## config.mk

```make
export PLATFORM = ihp-sg13g2
export DESIGN_NAME = cc_port_hub
export DESIGN_NICKNAME = d
export VERILOG_FILES = /design/src/rtl/cc_port_hub.sv
export SDC_FILE = /design/constraint.sdc
export NUM_CORES = 1
export LEC_CHECK = 0
export ABC_CLOCK_PERIOD_IN_PS = 4000
export BUFFER_PORTS_ARGS = -buffer_cell sg13g2_buf_4
export CAP_MARGIN = 10
export CORE_MARGIN = 20
export CORE_UTILIZATION = 52
export CTS_CLUSTER_SIZE = 5
export DETAILED_ROUTE_END_ITERATION = 16
export PLACE_DENSITY = 0.88
export SLEW_MARGIN = 5
export SYNTH_ARGS = -nofsm -noshare
export SYNTH_HDL_FRONTEND = slang
export SYNTH_SLANG_ARGS = --single-unit
```

## constraint.sdc

```tcl
create_clock -name clk -period 4 [get_ports clk]
set_input_delay 0.6 -clock clk [delete_from_list [all_inputs] [get_ports clk]]
set_output_delay 0.6 -clock clk [all_outputs]
set_load 0.05 [all_outputs]
```

## src/rtl/cc_port_hub.sv

```systemverilog
// Port hub between the soft-processor port bus and the scratch registers, board I/O,
// UART FIFO strobes and a maskable, acknowledged interrupt controller.
module cc_port_hub #(
  parameter int NUM_REGS = 8,
  parameter int LED_W    = 16,
  parameter int SW_W     = 16,
  parameter int BTN_W    = 8,
  parameter int EXT_IRQ  = 2,
  parameter int TICK_DIV = 100000000,
  localparam int EXT_W   = (EXT_IRQ > 0) ? EXT_IRQ : 1
) (
  input  logic             clk,
  input  logic             reset,
  output logic [LED_W-1:0] led,
  input  logic [BTN_W-1:0] button,
  input  logic [SW_W-1:0]  switch,
  input  logic [EXT_W-1:0] irq_ext,
  output logic             interrupt,
  input  logic             interrupt_ack,
  input  logic [7:0]       port_id,
  input  logic [7:0]       port_out,
  output logic [7:0]       port_in,
  input  logic             write_strobe,
  input  logic             kwrite_strobe,
  input  logic             read_strobe,
  input  logic [7:0]       data_out,
  input  logic             urx_buffer_full,
  input  logic             urx_buffer_half_full,
  input  logic             urx_buffer_data_present,
  output logic             urx_buffer_read,
  output logic [7:0]       data_in,
  input  logic             utx_buffer_full,
  input  logic             utx_buffer_half_full,
  input  logic             utx_buffer_data_present,
  output logic             utx_buffer_write
);

  localparam int NSRC = 3 + EXT_IRQ;
  localparam logic [7:0] SRC_MASK = 8'((1 << NSRC) - 1);
  localparam int CNT_W = $clog2(TICK_DIV);
  localparam logic [CNT_W-1:0] TICK_LAST = CNT_W'(TICK_DIV - 1);

  typedef enum logic [1:0] {IDLE, REQ, SERVICE} irq_state_t;

  logic [7:0]       regs [NUM_REGS];
  logic [7:0]       mask, pending, evt, active, cause, rd_data, w1c_bits;
  logic [2:0]       cause_idx;
  logic [CNT_W-1:0] tick_cnt;
  logic             tick_evt, wr, eoi, urx_present_d;
  logic [SW_W-1:0]  sw_s1, sw_s2;
  logic [BTN_W-1:0] btn_s1, btn_s2, btn_d;
  logic [EXT_W-1:0] ext_s1, ext_s2, ext_d;
  irq_state_t       state, state_nxt;

  assign wr               = write_strobe | kwrite_strobe;
  assign eoi              = wr && (port_id == 8'h42);
  assign w1c_bits         = eoi ? port_out : 8'h00;
  assign utx_buffer_write = wr && (port_id == 8'h40);
  assign data_in          = port_out;
  assign tick_evt         = (tick_cnt == TICK_LAST);
  assign active           = pending & mask;

  // Two-flop synchronisers plus one history flop for edge detection.
  always_ff @(posedge clk or posedge reset) begin
    if (reset) begin
      {sw_s1, sw_s2}          <= '0;
      {btn_s1, btn_s2, btn_d} <= '0;
      {ext_s1, ext_s2, ext_d} <= '0;
      urx_present_d           <= 1'b0;
    end else begin
      // NOTE: non-blocking assignments let every flop sample the pre-edge value,
      // so the chain really delays by one stage per clock.
      sw_s1         <= switch;
      sw_s2         <= sw_s1;
      btn_s1        <= button;
      btn_s2        <= btn_s1;
      btn_d         <= btn_s2;
      ext_s1        <= irq_ext;
      ext_s2        <= ext_s1;
      ext_d         <= ext_s2;
      urx_present_d <= urx_buffer_data_present;
    end
  end

  always_comb begin
    // NOTE: every combinational output gets a default first so no path infers a latch.
    evt    = 8'h00;
    evt[0] = tick_evt;
    evt[1] = urx_buffer_data_present & ~urx_present_d;
    evt[2] = |(btn_s2 & ~btn_d);
    for (int i = 0; i < EXT_IRQ; i++) evt[3+i] = ext_s2[i] & ~ext_d[i];
  end

  always_comb begin
    cause_idx = 3'd0;
    for (int i = 7; i >= 0; i--) if (active[i]) cause_idx = 3'(i);
    cause = (|active) ? {1'b1, 4'b0000, cause_idx} : 8'h00;
  end

  always_comb begin
    rd_data = 8'h00;
    for (int n = 0; n < NUM_REGS; n++) if (port_id == 8'(n)) rd_data = regs[n];
    case (port_id)
      8'h40:   rd_data = data_out;
      8'h41:   rd_data = {2'b00, urx_buffer_full, urx_buffer_half_full, urx_buffer_data_present,
                          utx_buffer_full, utx_buffer_half_full, utx_buffer_data_present};
      8'h42:   rd_data = pending;
      8'h43:   rd_data = mask;
      8'h44:   rd_data = cause;
      default: ;
    endcase
    for (int k = 0; k < SW_W / 8; k++)  if (port_id == 8'(8'h48 + k)) rd_data = sw_s2[8*k +: 8];
    for (int k = 0; k < BTN_W / 8; k++) if (port_id == 8'(8'h50 + k)) rd_data = btn_s2[8*k +: 8];
    for (int k = 0; k < LED_W / 8; k++) if (port_id == 8'(8'h58 + k)) rd_data = led[8*k +: 8];
  end

  always_ff @(posedge clk or posedge reset) begin
    if (reset) begin
      // NOTE: the scratch file is explicitly cleared, so it maps to flops rather than RAM.
      for (int n = 0; n < NUM_REGS; n++) regs[n] <= 8'h00;
      led             <= '0;
      mask            <= 8'h00;
      pending         <= 8'h00;
      tick_cnt        <= '0;
      port_in         <= 8'h00;
      urx_buffer_read <= 1'b0;
    end else begin
      for (int n = 0; n < NUM_REGS; n++)
        if (wr && port_id == 8'(n)) regs[n] <= port_out;
      for (int k = 0; k < LED_W / 8; k++)
        if (wr && port_id == 8'(8'h58 + k)) led[8*k +: 8] <= port_out;
      if (wr && port_id == 8'h43) mask <= port_out & SRC_MASK;
      // Clear first, then OR in new events: a coincident event survives the W1C.
      pending         <= ((pending & ~w1c_bits) | evt) & SRC_MASK;
      tick_cnt        <= tick_evt ? '0 : tick_cnt + CNT_W'(1);
      port_in         <= rd_data;
      urx_buffer_read <= read_strobe && (port_id == 8'h40);
    end
  end

  always_ff @(posedge clk or posedge reset) begin
    if (reset) state <= IDLE;
    else       state <= state_nxt;
  end

  // Once acknowledged, new requests stay parked until software writes EOI.
  always_comb begin
    state_nxt = state;
    interrupt = 1'b0;
    case (state)
      IDLE:    if (|active) state_nxt = REQ;
      REQ: begin
        interrupt = 1'b1;
        if (interrupt_ack)  state_nxt = SERVICE;
        else if (!(|active)) state_nxt = IDLE;
      end
      SERVICE: if (eoi) state_nxt = IDLE;
      default: state_nxt = IDLE;
    endcase
  end

endmodule

```

==> results of run 1 <==
[path summary, 6_finish.rpt]
path | end | slack (ns) | depth (start not counted)
setup / recovery | utx_buffer_write | 1.76 | 6
setup reg to reg | tick_cnt[26] | 2.40 | 5
max in group asynchronous | regs[7] | 2.39 | 7
min in group asynchronous | tick_cnt[11] | 0.50 | 2
hold reg to reg | sw_s2[3] | 0.19 | 0
hold / removal | sw_s2[3] | 0.19 | 0
[per-layer routing]
layer / up-vias / GRT usage [%]
Metal1: 2877 / -
Metal2: 2657 / 22.1
Metal3: 302 / 13.9
Metal4: 6 / 0.754
Metal5: - / 0
[metrics by stage]
step           area [sq um]  hold slack [ns]  utilization (%)  worst slack (ns)  std cells
6_report              17900            0.190             62.9              1.76        835
5_1_grt               17900            0.192             62.9              1.74        835
4_1_cts               17900            0.185             62.9              1.81        835
3_5_place_dp          16400            0.184             57.6              1.62        785
3_3_place_gp          16400            0.184             57.6              1.58        785
2_1_floorplan         15300            0.184                -              1.55        690
[kinds of logic (layout without fill, tap and decap cells)]
group,Yosys count,after routing,share of synthesized area [%]
xor+xnor,22,22,2.09
flops,191,191,61.4
compound gates,91,91,5.93
simple gates,212,212,13.0
buf+inv,83,228,5.53
mux,91,91,12.1
[state kept, by name, summed over array words and instances (netlist names)]
name,count
urx_present_d,1
btn_s2,8
ext_s1,2
sw_s2,16
sw_s1,16
led,16
regs,64
urx_buffer_read,1
pending,5
btn_s1,8
btn_d,8
mask,5
tick_cnt,27
port_in,8
state,2
ext_d,2
ext_s2,2
[layout make-up]
cell class	instances	area [sq um]
Fill cell	1265	10500
Sequential cell	191	9360
Multi-Input combinational cell	416	5050
Timing Repair Buffer	158	1840
Clock buffer	49	1500
Inverter	20	111
Clock inverter	1	5.44
[cell usage after synthesis (11+ instances only)]
| cell | n |
|---|---|
| a22oi_1 | 23 |
| buf_1 | 27 |
| a21oi_1 | 13 |
| nor2b_1 | 19 |
| xnor2_1 | 11 |
| nand3_1 | 26 |
| and2_1 | 13 |
| inv_1 | 20 |
| o21ai_1 | 47 |
| buf_4 | 11 |
| nor2_1 | 23 |
| nand4_1 | 25 |
| mux2_1 | 73 |
| xor2_1 | 11 |
| nand2_1 | 55 |
| buf_2 | 16 |
| dfrbpq_1 | 191 |
[power breakdown]
| part | internal (W) | switching, W | total, W |
|---|---|---|---|
| Clock | 0.00119 | 0.000576 | 0.00176 |
| Combinational | 0.000115 | 0.000138 | 0.000253 |
| Sequential | 0.00267 | 0.0000377 | 0.00271 |
| Total | 0.00397 | 0.000751 | 0.00473 |
[worst max-delay path, cell delays in order]
cell,delay (ns)
buf_4,0.07
buf_1,0.14
nor3_1,0.24
buf_1,0.25
and3_1,0.19
buf_4,0.14
==> impl_metrics.toml, run 1 <==
[detailed_routing]
via_count = 5842
route.detailed.drc = 0
drt-wirelength-per-cell_um = 35.7
wl_metal2_mm = 15.2
metal4_length_mm = 1.71
firstDrtPassIters = 4
top_layer_used = "Metal5"
drt_iter0_drc = 418
metal3_length_mm = 12.8
avgViaCountPerCell = 7.00
drt-total-wl_mm = 29.8
ant_nets = 0

[worst_setup_path]
start_kind = "input port"
worstSetupPathType = "input port to primary output"
reg2reg_from = "tick_cnt[0]"
crit_required_ns = 3.40
worstPathArrival_ns = 1.64
crit_path_start = "port_id[4]"
critPathMaxFanout = 8
endpoint_kind = "primary output"

[cts]
postCtsResizedCells = 0
path_clk_slew_ns = 0.03
cts_root_buf = "buf_8"
htreeDepth = 5
clkLatencyLatePin_ns = 0.37
clock_path_buffers = 3
cts_buffers = 49
cts_tree = "built"
cts_hold_buf = 0
clock_sinks = 191
cts_setup_buffers = 0

[sta]
worst_slew_pin_slew_ns = 1.08
fmax_ghz = 0.446
min_period_ns = 2.24
finalCritPeriodShare_pct = 56.0
fin_skew_ns = 0.00631
finalSetupViolCount = 0
hold_viol_final = 0
tns_ns = 0
slew_violations = 0
drv_fanout = 1
slew_headroom_pct = 56.8
rsz0062_at_grt = "no"

[grt]
grt_overflow = 0
antenna_found_initial = 0
track_usage_pct = 8.93
grt_max_degree = 17
grt_pass1_vias = 6012
grt_pass1_wl_mm = 45.0

[power]
powerDensity_mw_per_mm2 = 264
peakVddDrop_mv = 3.74
leakage_nw = 814
p_total_w = 0.00473

[die]
pin_count = 97
initial_core_util_pct = 53.7
fp.dieH_um = 211
taps = 0
die_area_sq_mm = 0.0446
core_area_sq_mm = 0.0284
die_w_um = 211
rows = 44

[run_status]
status = "finished, violations left"
violations = "fanout limit"

[worst_hold_path]
min_from = "sw_s1[3]"
min_path_type = "flop to flop"

[cells_and_area]
drive_gt1_share_pct = 19.5
antenna_cells = 0
nets = 898
area_delta_synth_final_pct = 17.2
mostFrequentLayoutCells = "191 x dfrbpq_1, 96 x buf_4, 73 x mux2_1"
final_common_cell = "dfrbpq_1"

[job]
cap_violations = 0

[placed_design]
hpwlAfterDp_mm = 21.4
place_congestion = 0.563
portBuffers = 96

[logic_synthesis]
syn_inst = 690
netlist_area_sq_mm = 0.0153
ys_ff_latch = 191
avgSynthCellArea_sq_um = 22.1
netlist.area_leader.share_pct = 61.4
netlist_top_cells_area = "dfrbpq_1 61%, mux2_1 8.7%, o21ai_1 2.8%"
yosysUniqueCellTypes = 37
synth_nets = 752
yosys_warnings = 1
synth_top_area_cell = "dfrbpq_1"
ys.flop_type = "dfrbpq_1"
yosysSeqAreaShare_pct = 61.4
Power figures use the tool's default switching activity.
==> run 2, diff against run 1 <==
ABC_AREA = 1   (was default)
ABC_CLOCK_PERIOD_IN_PS = 2000   (was 4000)
CORE_UTILIZATION = 51   (was 52)
PLACE_DENSITY = 0.87   (was 0.88)
clock period = 2 ns   (was 4 ns; I/O delays follow)
==> run 2 against run 1 <==
The run still ends with fanout limit unresolved. Global-route usage barely moved. Routed wire length shrank 4.4%. Largest power group unchanged. Sequential share of layout area down 0.069 points. Clock skew down 0.0025 ns. Register-to-register slack lost 2.2 ns. Cell area up 0.13%. Area after synthesis fell by 8.2%. Cell count grew 18%. Sequential power increased by 100%. Critical path depth grew 6. First-iteration DRC count increased by 11%. Die area down 5.2%.
==> impl_metrics.toml, run 2 <==
[run_status]
status = "finished, violations left"
violations = "fanout limit"

[detailed_routing]
firstDrtPassIters = 5
via_count = 6322
avgViaCountPerCell = 6.40
route.detailed.drc = 0
ant_nets = 0
drt_iter0_drc = 463
wl_metal2_mm = 15.2
metal4_length_mm = 1.26
metal3_length_mm = 12.1
drt-total-wl_mm = 28.5
drt-wirelength-per-cell_um = 28.9

[worst_hold_path]
min_path_type = "input port to flop"

[cells_and_area]
instances_no_fill = 988
final_common_cell = "dfrbpq_1"
nets = 1051
fin_util_pct = 66.7
antenna_cells = 0
top_register = "regs"
mostFrequentLayoutCells = "191 x dfrbpq_1, 157 x nand2_1, 97 x o21ai_1, 97 x buf_4, 97 x buf_1"
area_delta_synth_final_pct = 27.8
largest_reg_flops = 64
reg_top3 = "regs (64), tick_cnt (27)"
drive_gt1_share_pct = 15.9

[cts]
htreeDepth = 5
clock_path_buffers = 3
clock_sinks = 191
path_clk_slew_ns = 0.03
cts_buffers = 49
cts_tree = "built"
cts_root_buf = "buf_8"
clkLatencyLatePin_ns = 0.37
postCtsResizedCells = 0

[worst_setup_path]
critPathMaxFanout = 6
endpoint_kind = "flop"
start_kind = "flop"
worstPathArrival_ns = 2.07
worstSetupPathType = "flop to flop"
crit_required_ns = 2.25

[power]
power_frac_comb_pct = 4.5
seqPwrFrac_pct = 57.9
netSwitchingFraction_pct = 15.5
switchingPower_w = 0.00145
leakage_nw = 713
peakVddDrop_mv = 9.91
p_int_w = 0.00790
powerDensity_mw_per_mm2 = 523
clkPwrFrac_pct = 37.6

[sta]
slew_violations = 0
fmax_ghz = 0.549
worst_slew_pin_slew_ns = 0.431
fin_skew_ns = 0.00384
drv_fanout = 1
finalSetupViolCount = 0
rsz0062_at_grt = "no"
tns_ns = 0
finalCritPeriodShare_pct = 91.1
hold_viol_final = 0
min_period_ns = 1.82
slew_headroom_pct = 82.8

[die]
core_area_sq_mm = 0.0268
die_area_sq_mm = 0.0423
die_w_um = 206
pin_count = 97
fp.dieH_um = 206
initial_core_util_pct = 52.2
taps = 0
rows = 43

[grt]
grt_overflow = 0
grt_max_degree = 17
track_usage_pct = 8.97
grt_pass1_vias = 6284
antenna_found_initial = 0
grt_pass1_wl_mm = 42.9

[logic_synthesis]
syn_inst = 741
ys.flop_type = "dfrbpq_1"
avgSynthCellArea_sq_um = 18.9
netlist.area_leader.share_pct = 66.8
ys_ff_latch = 191
yosysUniqueCellTypes = 26
synth_nets = 803
netlist_top_cells_area = "dfrbpq_1 67%, nand2_1 8.1%, o21ai_1 6.3%"
netlist_area_sq_mm = 0.0140
post-synth-top-count-cell = "dfrbpq_1"
yosysSeqAreaShare_pct = 66.8
yosys_warnings = 1
synth_top_area_cell = "dfrbpq_1"
synth.top_cells.by_count = "191 x dfrbpq_1, 157 x nand2_1, 97 x o21ai_1"

[placed_design]
hpwlAfterDp_mm = 20.8
portBuffers = 96
place_congestion = 0.505
placed_cells = 902

[job]
cap_violations = 0
-- run 2: changes by cell type in the layout (fill, tap and decap cells not counted), sizes merged, moves of 27 or more --
cell         change
buf             +37
dlygate4sd3     +27
inv             +46
mux2            -82
nand2          +102
o21ai           +50
-- run 2: worst paths after layout --
| check | depth (start not counted) | startpoint | to | slack (ns) |
|---|---|---|---|---|
| hold reg to reg | 0 | sw_s1[3] | sw_s2[3] | 0.19 |
| setup / recovery | 12 | tick_cnt[0] | tick_cnt[26] | 0.18 |
| max in group asynchronous | 5 | reset | port_in[0] | 1.15 |
| hold / removal | 2 | read_strobe | urx_buffer_read | 0.09 |
| min in group asynchronous | 3 | reset | btn_s1[6] | 0.28 |
| setup reg to reg | 12 | tick_cnt[0] | tick_cnt[26] | 0.18 |
-- run 2: repair_timing --
item / in CTS / in global routing
endpoints found under the hold margin: 23 / 4
setup buffers: 0 / 9
endpoints found under the setup margin: 0 / 7
hold buffers: 23 / 4
-- run 2: routing by layer --
| metal | GRT usage (%) | part of all wire [%] | up-vias |
|---|---|---|---|
| Metal3 | 13.5 | 42 | 222 |
| Metal2 | 23.1 | 53 | 2937 |
| Metal5 | 0 | 0.046 | - |
| Metal1 | - | - | 3159 |
| Metal4 | 0.404 | 4.4 | 4 |
-- run 2: per-stage QoR --
step / worst slack [ns] / hold WS (ns) / power (W) / area (sq um)
after CTS: 0.0465 / 0.00173 / 0.00936 / 17800
after floorplan: 0.201 / 0.184 / 0.00564 / 14000
after global placement: 0.199 / 0.184 / 0.00582 / 15900
final: 0.178 / 0.0928 / 0.00935 / 17900
after detailed placement: 0.0635 / 0.184 / 0.00583 / 15900
after global routing: 0.00781 / 0.0658 / 0.00956 / 17900
-- run 2: power groups by stage --
stage / Clock (W) / Combinational, W / Sequential [W]
floorplan: 0 / 0.000168 / 0.00547
global placement: 0 / 0.000374 / 0.00544
detailed placement: 0 / 0.000386 / 0.00545
CTS: 0.00353 / 0.000419 / 0.00541
global route: 0.00368 / 0.000458 / 0.00542
finish: 0.00352 / 0.000424 / 0.00541
-- run 2: cells by family after synthesis --
family	share of synthesized area, %
simple gates	17.6
flops	66.8
compound gates	10.8
buf+inv	3.86
xor+xnor	0.933
-- run 2: layout make-up --
cell class | count | area [sq um]
clock buffers | 49 | 1500
clock inverters | 1 | 5.44
fillers | 1170 | 8940
inverters | 66 | 365
multi-input cells | 459 | 4100
flip-flops and latches | 191 | 9360
repair buffers | 222 | 2560
-- run 2: critical path: stages, from the launching register on --
cell      delay (ns)
dfrbpq_1        0.21
nand2_2         0.09
nor3_2          0.09
nand4_1         0.17
nor3_2          0.15
nand4_1         0.17
nor3_2          0.15
nand4_1         0.14
buf_4           0.11
nor3_2          0.18
nand2_1         0.09
nand2_1         0.05
nor2b_2         0.10
==> run 3, diff against run 2 <==
CELL_PAD_IN_SITES_DETAIL_PLACEMENT = 1   (was default)
CELL_PAD_IN_SITES_GLOBAL_PLACEMENT = 1   (was default)
CORE_UTILIZATION = 42   (was 51)
==> run 3 against run 2 <==
Worst hold slack worse by 0.014 ns. The flow still finishes with violations (fanout limit). Sequential power is essentially flat. Combinational power about the same. Routed wire length up 11%. Critical path type unchanged. Count of clock-buffer cells in the layout unchanged. Highest routed layer unchanged.
==> impl_metrics.toml, run 3 (synthesis results as in run 2) <==
[worst_setup_path]
slowest_stage = "dfrbpq_1"
critPathBufInv = 2
worstSetupPathType = "flop to flop"
cp_common_cell = "nor3_2"
cpLargestDelayFamily = "simple AND/OR/NAND/NOR gates"
path_cells = "nand2_2, nor3_2, nand4_1, nor3_2, nand4_1, nor3_2, nand4_1, buf_2, nor3_2, buf_2, nand2_1, nand2_1, nor2b_2"
start_kind = "flop"
critPathMaxStageDelay_ns = 0.22
endpoint_kind = "flop"
reg2reg_from = "tick_cnt[0]"
crit_required_ns = 2.26
worstPathArrival_ns = 2.14
crit_path_start = "tick_cnt[0]"
critPathMaxFanout = 4

[sta]
drv_fanout = 1
tns_ns = 0
fin_skew_ns = 0.00797
finalSetupViolCount = 0
slew_violations = 0
rsz0062_at_grt = "no"
hold_viol_final = 0
fmax_ghz = 0.532
worst_slew_pin_slew_ns = 0.513
min_period_ns = 1.88
slew_headroom_pct = 79.5
setup_ws_ns = 0.120
finalCritPeriodShare_pct = 94.0

[cells_and_area]
instances_no_fill = 981
mostFrequentLayoutCells = "191 x dfrbpq_1, 157 x nand2_1, 97 x o21ai_1"
reg_top3 = "regs (64), tick_cnt (27)"
area_delta_synth_final_pct = 27.5
largest_reg_flops = 64
drive_gt1_share_pct = 16.7
final_design_area_no_fill_sq_mm = 0.0179
nets = 1044
final_common_cell = "dfrbpq_1"
antenna_cells = 0
top_register = "regs"

[die]
fp.dieH_um = 223
die_w_um = 223
pin_count = 97
rows = 47
initial_core_util_pct = 43.2
taps = 0
die_area_sq_mm = 0.0495
core_area_sq_mm = 0.0324

[placed_design]
portBuffers = 96
dpl_cell_area_sq_mm = 0.0159
place_congestion = 0.500
placed_cells = 900
dp_slack_ns = 0.147
hpwlAfterDp_mm = 23.0

[cts]
htreeDepth = 5
cts_root_buf = "buf_8"
cts_tree = "built"
postCtsResizedCells = 0
clkLatencyLatePin_ns = 0.38
cts_buffers = 49
clock_path_buffers = 3
clock_sinks = 191
path_clk_slew_ns = 0.03

[detailed_routing]
drt-wirelength-per-cell_um = 32.1
ant_nets = 0
drt-total-wl_mm = 31.5
firstDrtPassIters = 4
via_count = 6232
avgViaCountPerCell = 6.35
route.detailed.drc = 0
drt_iter0_drc = 303

[grt]
grt_overflow = 0
grt_pass1_wl_mm = 47.8
grt.metal3_usage_pct = 13.1
antenna_found_initial = 0
grt_max_degree = 17
metal2_usage_pct = 21.9
grt_pass1_vias = 6590
track_usage_pct = 8.53
gr-max-usage-layer = "Metal2"
metal4_usage_pct = 0.0805

[power]
leakage_nw = 949
peakVddDrop_mv = 7.26
powerDensity_mw_per_mm2 = 526

[worst_hold_path]
min_from = "read_strobe"
min_path_type = "input port to flop"

[job]
cap_violations = 0

[run_status]
violations = "fanout limit"
status = "finished, violations left"
## run 3: power breakdown
group / switching, W / internal [W]
registers: 0.0000679 / 0.00534
logic: 0.000240 / 0.000183
clock network: 0.00117 / 0.00237
total: 0.00148 / 0.00790
## run 3: metal layers
layer | routed length, um | part of all wire [%] | up-vias
Metal4 | 766 | 2.4 | 5
Metal3 | 13500 | 43 | 127
Metal1 | - | - | 3144
Metal5 | 32 | 0.10 | -
Metal2 | 17200 | 55 | 2956
## run 3: area by class of cell
class | instances | area (sq um)
inverter | 66 | 365
sequential | 191 | 9360
clock buffer | 49 | 1500
timing repair buffer | 215 | 2520
multi-input combinational | 459 | 4100
clock inverter | 1 | 5.44
fill | 2025 | 14600
## run 3: worst paths after layout
| path | to | slack (ns) | depth (start not counted) |
|---|---|---|---|
| setup / recovery | tick_cnt[26] | 0.12 | 13 |
| hold / removal | urx_buffer_read | 0.08 | 2 |
| setup reg to reg | tick_cnt[26] | 0.12 | 13 |
| hold reg to reg | sw_s2[5] | 0.18 | 0 |
| max in group asynchronous | regs[62] | 1.18 | 5 |
| min in group asynchronous | btn_s1[7] | 0.16 | 2 |
## run 3: per-stage QoR
stage	hold WS (ns)	util [%]	power (W)
floorplan	0.184	-	0.00564
detailed placement	0.185	49.0	0.00584
CTS	0.00122	54.9	0.00941
global route	0.0489	55.1	0.00961
finish	0.0784	55.1	0.00938
global placement	0.185	49.0	0.00582
## run 3: worst register-to-register path, stage by stage, from the launching register on
cell and delay, ns:
dfrbpq_1 0.22, nand2_2 0.09, nor3_2 0.10, nand4_1 0.17
nor3_2 0.15, nand4_1 0.17, nor3_2 0.15, nand4_1 0.14
buf_2 0.11, nor3_2 0.12, buf_2 0.11, nand2_1 0.06
nand2_1 0.06, nor2b_2 0.09
## run 3: repair_timing
item                                   4_1_cts  5_1_grt
setup endpoints to repair                    0        3
hold buffers                                26        1
setup buffers                                0        4
endpoints found under the hold margin       26        1
